`src/rtl/fib_doubling.sv`:
```
// -----------------------------------------------------------------------------
// fib_doubling
//   Computes F(n) and F(n+1) modulo 2^W with the fast-doubling recurrence.
//   One index bit is consumed per clock, MSB first, so every request takes
//   exactly NW step cycles regardless of n. out_ovf flags when the true F(n)
//   does not fit in W bits.
//
// Ports
//   clk        in   1   clock, rising edge
//   rst_n      in   1   asynchronous active-low reset
//   in_valid   in   1   request present on in_n
//   in_ready   out  1   block is IDLE and will accept a request
//   in_n       in   NW  Fibonacci index n
//   out_valid  out  1   result valid (DONE state)
//   out_ready  in   1   consumer accepts the result
//   out_fib    out  W   F(n)   mod 2^W
//   out_fib1   out  W   F(n+1) mod 2^W
//   out_ovf    out  1   1 iff the true F(n) >= 2^W
//   busy       out  1   stepping through the index bits
// -----------------------------------------------------------------------------
module fib_doubling #(
  parameter int W  = 32,
  parameter int NW = 32
) (
  input  logic          clk,
  input  logic          rst_n,
  input  logic          in_valid,
  output logic          in_ready,
  input  logic [NW-1:0] in_n,
  output logic          out_valid,
  input  logic          out_ready,
  output logic [W-1:0]  out_fib,
  output logic [W-1:0]  out_fib1,
  output logic          out_ovf,
  output logic          busy
);

  // Smallest index whose Fibonacci number needs more than W bits.
  // W+1 bits of headroom are enough to see the first value crossing 2^W.
  function automatic int calc_nmax();
    logic [W:0] f0;
    logic [W:0] f1;
    logic [W:0] t;
    int         k;
    bit         found;
    f0    = '0;
    f1    = {{W{1'b0}}, 1'b1};
    k     = 0;
    found = 1'b0;
    for (int i = 0; i < 2 * W + 8; i++) begin
      if (!found && f0[W]) begin
        found = 1'b1;
        k     = i;
      end
      t  = f0 + f1;
      f0 = f1;
      f1 = t;
    end
    return k;
  endfunction

  localparam int NMAX = calc_nmax();
  localparam int CW   = (NW > 1) ? $clog2(NW) : 1;
  // Compare in a width that holds both in_n and NMAX; when NMAX exceeds the
  // largest representable index the comparison is simply never true.
  localparam int NE   = (NW > 32) ? NW : 32;
  localparam logic [NE:0] NMAX_EXT = (NE + 1)'(NMAX);

  typedef enum logic [1:0] {
    IDLE = 2'b00,
    RUN  = 2'b01,
    DONE = 2'b10
  } state_t;

  state_t          r_state;
  state_t          w_state_nxt;
  logic [NW-1:0]   r_n;
  logic [CW-1:0]   r_cnt;
  logic [W-1:0]    r_a;
  logic [W-1:0]    r_b;
  logic            r_ovf;
  logic [W-1:0]    r_fib;
  logic [W-1:0]    r_fib1;
  logic            r_ovf_out;
  logic            r_out_valid;

  logic            w_accept;
  logic            w_last;
  logic            w_bit;
  logic            w_ovf_req;
  logic [W-1:0]    w_tbma;
  logic [W-1:0]    w_c;
  logic [W-1:0]    w_d;
  logic [W-1:0]    w_cd;
  logic [W-1:0]    w_a_nxt;
  logic [W-1:0]    w_b_nxt;

  assign w_accept  = (r_state == IDLE) && in_valid;
  assign w_last    = (r_cnt == '0);
  assign w_bit     = r_n[r_cnt];
  assign w_ovf_req = ((NE + 1)'(in_n) >= NMAX_EXT);

  // Fast doubling with a=F(k), b=F(k+1):
  //   F(2k) = a*(2b-a), F(2k+1) = a^2 + b^2.
  // Ring arithmetic mod 2^W keeps the wrapped subtraction exact.
  assign w_tbma  = (r_b << 1) - r_a;
  assign w_c     = r_a * w_tbma;
  assign w_d     = r_a * r_a + r_b * r_b;
  assign w_cd    = w_c + w_d;
  assign w_a_nxt = w_bit ? w_d  : w_c;
  assign w_b_nxt = w_bit ? w_cd : w_d;

  always_ff @(posedge clk or negedge rst_n) begin
    if (!rst_n) r_state <= IDLE;
    else        r_state <= w_state_nxt;
  end

  always_comb begin
    w_state_nxt = IDLE;
    case (r_state)
      IDLE:    w_state_nxt = in_valid ? RUN : IDLE;
      RUN:     w_state_nxt = w_last ? DONE : RUN;
      DONE:    w_state_nxt = out_ready ? IDLE : DONE;
      default: w_state_nxt = IDLE;
    endcase
  end

  always_ff @(posedge clk or negedge rst_n) begin
    if (!rst_n) begin
      r_n         <= '0;
      r_cnt       <= '0;
      r_a         <= '0;
      r_b         <= '0;
      r_ovf       <= 1'b0;
      r_fib       <= '0;
      r_fib1      <= '0;
      r_ovf_out   <= 1'b0;
      r_out_valid <= 1'b0;
    end else begin
      r_out_valid <= (w_state_nxt == DONE);
      if (w_accept) begin
        r_n   <= in_n;
        r_cnt <= CW'(NW - 1);
        r_a   <= '0;
        r_b   <= {{(W-1){1'b0}}, 1'b1};
        r_ovf <= w_ovf_req;
      end else if (r_state == RUN) begin
        r_a   <= w_a_nxt;
        r_b   <= w_b_nxt;
        r_cnt <= r_cnt - CW'(1);
        if (w_last) begin
          r_fib     <= w_a_nxt;
          r_fib1    <= w_b_nxt;
          r_ovf_out <= r_ovf;
        end
      end
    end
  end

  assign in_ready  = (r_state == IDLE);
  assign busy      = (r_state == RUN);
  assign out_valid = r_out_valid;
  assign out_fib   = r_fib;
  assign out_fib1  = r_fib1;
  assign out_ovf   = r_ovf_out;

endmodule

```
`config.mk`:
```
export PLATFORM = asap7
export DESIGN_NAME = fib_doubling
export DESIGN_NICKNAME = d
export VERILOG_FILES = /design/src/rtl/fib_doubling.sv
export SDC_FILE = /design/constraint.sdc
export NUM_CORES = 2
export LEC_CHECK = 0
export BUFFER_PORTS_ARGS = -buffer_cell BUFx2_ASAP7_75t_R
export CAP_MARGIN = 5
export CORE_AREA = 1 1 42.5 42.7
export CORNER = BC
export CTS_BUF_LIST = BUFx4_ASAP7_75t_R
export CTS_CLUSTER_DIAMETER = 10
export DETAILED_ROUTE_END_ITERATION = 7
export DIE_AREA = 0 0 43.5 43.7
export SYNTH_ARGS = -nofsm -noshare
export SYNTH_HDL_FRONTEND = slang
export SYNTH_SLANG_ARGS = --single-unit
export TNS_END_PERCENT = 100
```
`constraint.sdc`:
```
# times in ps, capacitances in fF
create_clock -name clk -period 2260 [get_ports clk]
set_input_delay 452 -clock clk [delete_from_list [all_inputs] [get_ports clk]]
set_output_delay 452 -clock clk [all_outputs]
set_load 1 [all_outputs]
```
==> metrics.csv <==
stage,metric,value,unit
timing,timing.setup.tns,0,ps
floorplanning,start_util,44.7,%
worst_setup_path,arrival,1891,ps
run,drv_cap,0,
worst_setup_path,r2r_start,r_b[0],
detailed_routing,wl_per_cell,2.91,um
synthesis,ys_seq_area_share,8.26,%
worst_setup_path,critical_path.startpoint_type,register,
floorplanning,core-area,1720,um^2
worst_setup_path,path_max_fanout,28,
synthesis,synth_compound_area_share,7.88,%
floorplanning,die_y,43.7,um
worst_setup_path,path_buf_inv,9,
floorplanning,rows,154,
worst_setup_path,worst_setup_path_end_kind,register,
clock_tree,cts_tree,built,
synthesis,synth_comb_area_leader,adder cells,
synthesis,synthCells,6721,
synthesis,yosys.area_share.adder,31.0,%
clock_tree,cts_setup_buffers,0,
worst_setup_path,ff2ff_path_depth,72,
worst_setup_path,timing.rr.end,out_fib1[31],
clock_tree,clk_latency,64,ps
timing,max_slew_margin,20.9,%
placed_design,globalplace.congestion,0.640,
timing,fmax,543,MHz
synthesis,ys.flop_type,DFFASRHQNx1,
detailed_routing,route.detailed.drc,0,
global_route,grt_pass1_vias,50400,
detailed_routing,drtAntennaViolNets,0,
clock_tree,hold_buffers,0,
clock_tree,clkSlewWorstSetupHoldPaths,29,ps
timing,setup-violations-final,0,
timing,min_period,1841,ps
layout,synthToLayoutAreaGrowth,1.48,%
synthesis,avgSynthCellArea,0.115,um^2
timing,fin_skew,7.45,ps
global_route,grt_max_degree,98,
worst_setup_path,crit_family,adder cells,
layout,finish.net_count,7751,
floorplanning,ios,104,
clock_tree,cts-root-buf,BUFx4,
global_route,grt_overflow,0,
layout,drive_gt1_share,29.6,%
detailed_routing,via_per_inst,7.54,
synthesis,netlist_area,771,um^2
detailed_routing,dr_wl_m3,10500,um
clock_tree,cts.repair.resized,0,
layout,fin_cells,7137,
worst_setup_path,r2r_setup_slack,419,ps
worst_setup_path,cpPeakStageDelay,75,ps
hold_path,hold_class,register to register,
floorplanning,dieArea,1900,um^2
worst_setup_path,crit_required,2310,ps
synthesis,yosys_warnings,1,
placed_design,placed_cells,7105,
layout,num-fill-cells,9009,
hold_path,holdPathStages,1,
global_route,grt_pass1_wl,30600,um
timing,rsz0062_at_grt,no,
synthesis,synth-simple-area-share,19.3,%
global_route,grt_usage,13.1,%
synthesis,synth_xor_xnor_area_share,20.2,%
placed_design,io_buffer_count,103,
synthesis,ys_ff_latch,168,
clock_tree,numCtsBuffers,17,
detailed_routing,routed_wl,20800,um
timing,worst_slew_pin_slew,253,ps
placed_design,pre_cts_slack,436,ps
worst_setup_path,worstSetupPathType,register to register,
detailed_routing,drt-m2-wl,6870,um
layout,num_antenna_cells,0,
clock_tree,cts_max_level,4,
floorplanning,chipWidth,43.5,um
hold_path,min-delay-start,out_fib[23],
timing,drv_slew,0,
detailed_routing,first_pass_iters,4,
worst_setup_path,crit_slowest_cell,DFFASRHQNx1,
timing,finalCritPeriodShare,81.5,%
worst_setup_path,crit_top_cell,MAJx2,
detailed_routing,first_iter_violations,1067,
worst_setup_path,critical_path_depth,72,
clock_tree,clock_path_buffers,2,
timing,fin_ws,419,ps
detailed_routing,route.m4.wl,2730,um
synthesis,synthArstFlopShare,100,%
detailed_routing,vias,53800,
hold_path,min_to,out_fib[23],
placed_design,hpwl,16300,um
run_status,status,"finished, final reports clean",
timing,final_hold_viol_count,0,
clock_tree,clock_sinks,168,
synthesis,synth.distinct_cells,51,
-- synth_stat cells, types with 18 or more instances --
cell,count,area (um^2)
AND2x2,187,16.4
AND3x1,84,7.35
AO21x1,135,11.8
AO32x1,60,7.00
AOI21x1,23,2.68
BUFx2,290,21.1
BUFx6f,18,2.62
DFFASRHQNx1,168,63.7
FAx1,977,199
INVx1,1756,76.8
MAJx2,304,39.9
NAND2x1,131,11.5
NOR2x1,947,82.8
OA211x2,70,8.16
OA21x2,74,7.55
OAI21x1,51,5.95
OAI22x1,42,6.12
OR2x2,174,15.2
OR3x1,107,9.36
OR4x1,18,1.84
XNOR2x2,717,115
XOR2x2,235,37.7
-- metrics by stage --
| stage | util [%] | hold WS [ps] | area (um^2) |
|---|---|---|---|
| 3_3_place_gp | 45.1 | 38.0 | 777 |
| 6_report | 45.4 | 39.2 | 782 |
| 5_1_grt | 45.4 | 40.1 | 782 |
| 3_5_place_dp | 45.1 | 38.6 | 777 |
| 2_1_floorplan | - | 36.9 | 778 |
| 4_1_cts | 45.4 | 39.1 | 782 |
-- worst reg2reg max path, delay by kind of cell (launching register included) --
family	cells	stage delay, ps
AOI/OAI and AO/OA	4	82
buffers and inverters	9	204
xor gates and xnor gates	26	589
DFF	1	75
adders and majority gates	24	691
and+or+nand+nor	9	189
-- cells in the final DEF (no fill, tap or decap), types with 60 or more instances in the layout --
cell / count
INVx1: 1756
FAx1: 977
NOR2x1: 946
XNOR2x2: 717
MAJx2: 304
XOR2x2: 235
AND2x2: 187
OR2x2: 174
DFFASRHQNx1: 168
TIEHIx1: 168
AO21x1: 135
NAND2x1: 130
OR3x1: 107
BUFx2: 102
AND3x1: 84
OA21x2: 74
OA211x2: 70
AO32x1: 60
-- cells by family after synthesis --
group / Yosys count
adder cells (fa/ha/maj): 1281
AO/OA/AOI/OAI: 528
flip-flops: 168
AND/OR/NAND/NOR: 1681
buffers and inverters: 2094
other: 1
XOR/XNOR: 968
-- worst max-delay path by stage --
stage / slack [ps] / end / from
3_5_place_dp: 436 / out_fib1[31] / r_b[0]
5_1_grt: 366 / out_fib1[31] / r_b[0]
4_1_cts: 427 / out_fib1[31] / r_b[0]
6_report: 419 / out_fib1[31] / r_b[0]
2_1_floorplan: 583 / out_fib1[31] / r_b[0]
3_3_place_gp: 445 / out_fib1[31] / r_b[0]
-- area by class of cell --
class	count	area, um^2	share of cell area [%]
well taps	386	11.3	1.44
tie cells	168	7.35	0.939
flip-flops and latches	168	63.7	8.14
repair buffers	163	13.4	1.71
inverters	1762	77.2	9.86
multi-input cells	4458	604	77.2
clock inverters	15	3.73	0.477
clock buffers	17	1.74	0.222
-- sequential cells by signal, indices dropped and copies added, names as in the netlist --
name / flops
r_ovf: 1
r_b: 31
out_fib1: 32
r_a: 32
out_fib: 32
r_cnt: 5
r_n: 32
out_valid: 1
r_state: 1
out_ovf: 1
-- per-layer routing --
metal,GRT usage (%),up-vias,part of all wire (%)
M1,-,17400,-
M2,29.5,32100,33
M3,27.7,3834,51
M4,4.20,368,13
M5,2.46,16,3.0
M6,0.0772,6,0.058
M7,0.0930,-,0.087
Power is left out: the tool's default activity adds up to more than one toggle a clock period on the data nets, which glitch-free logic cannot reach.
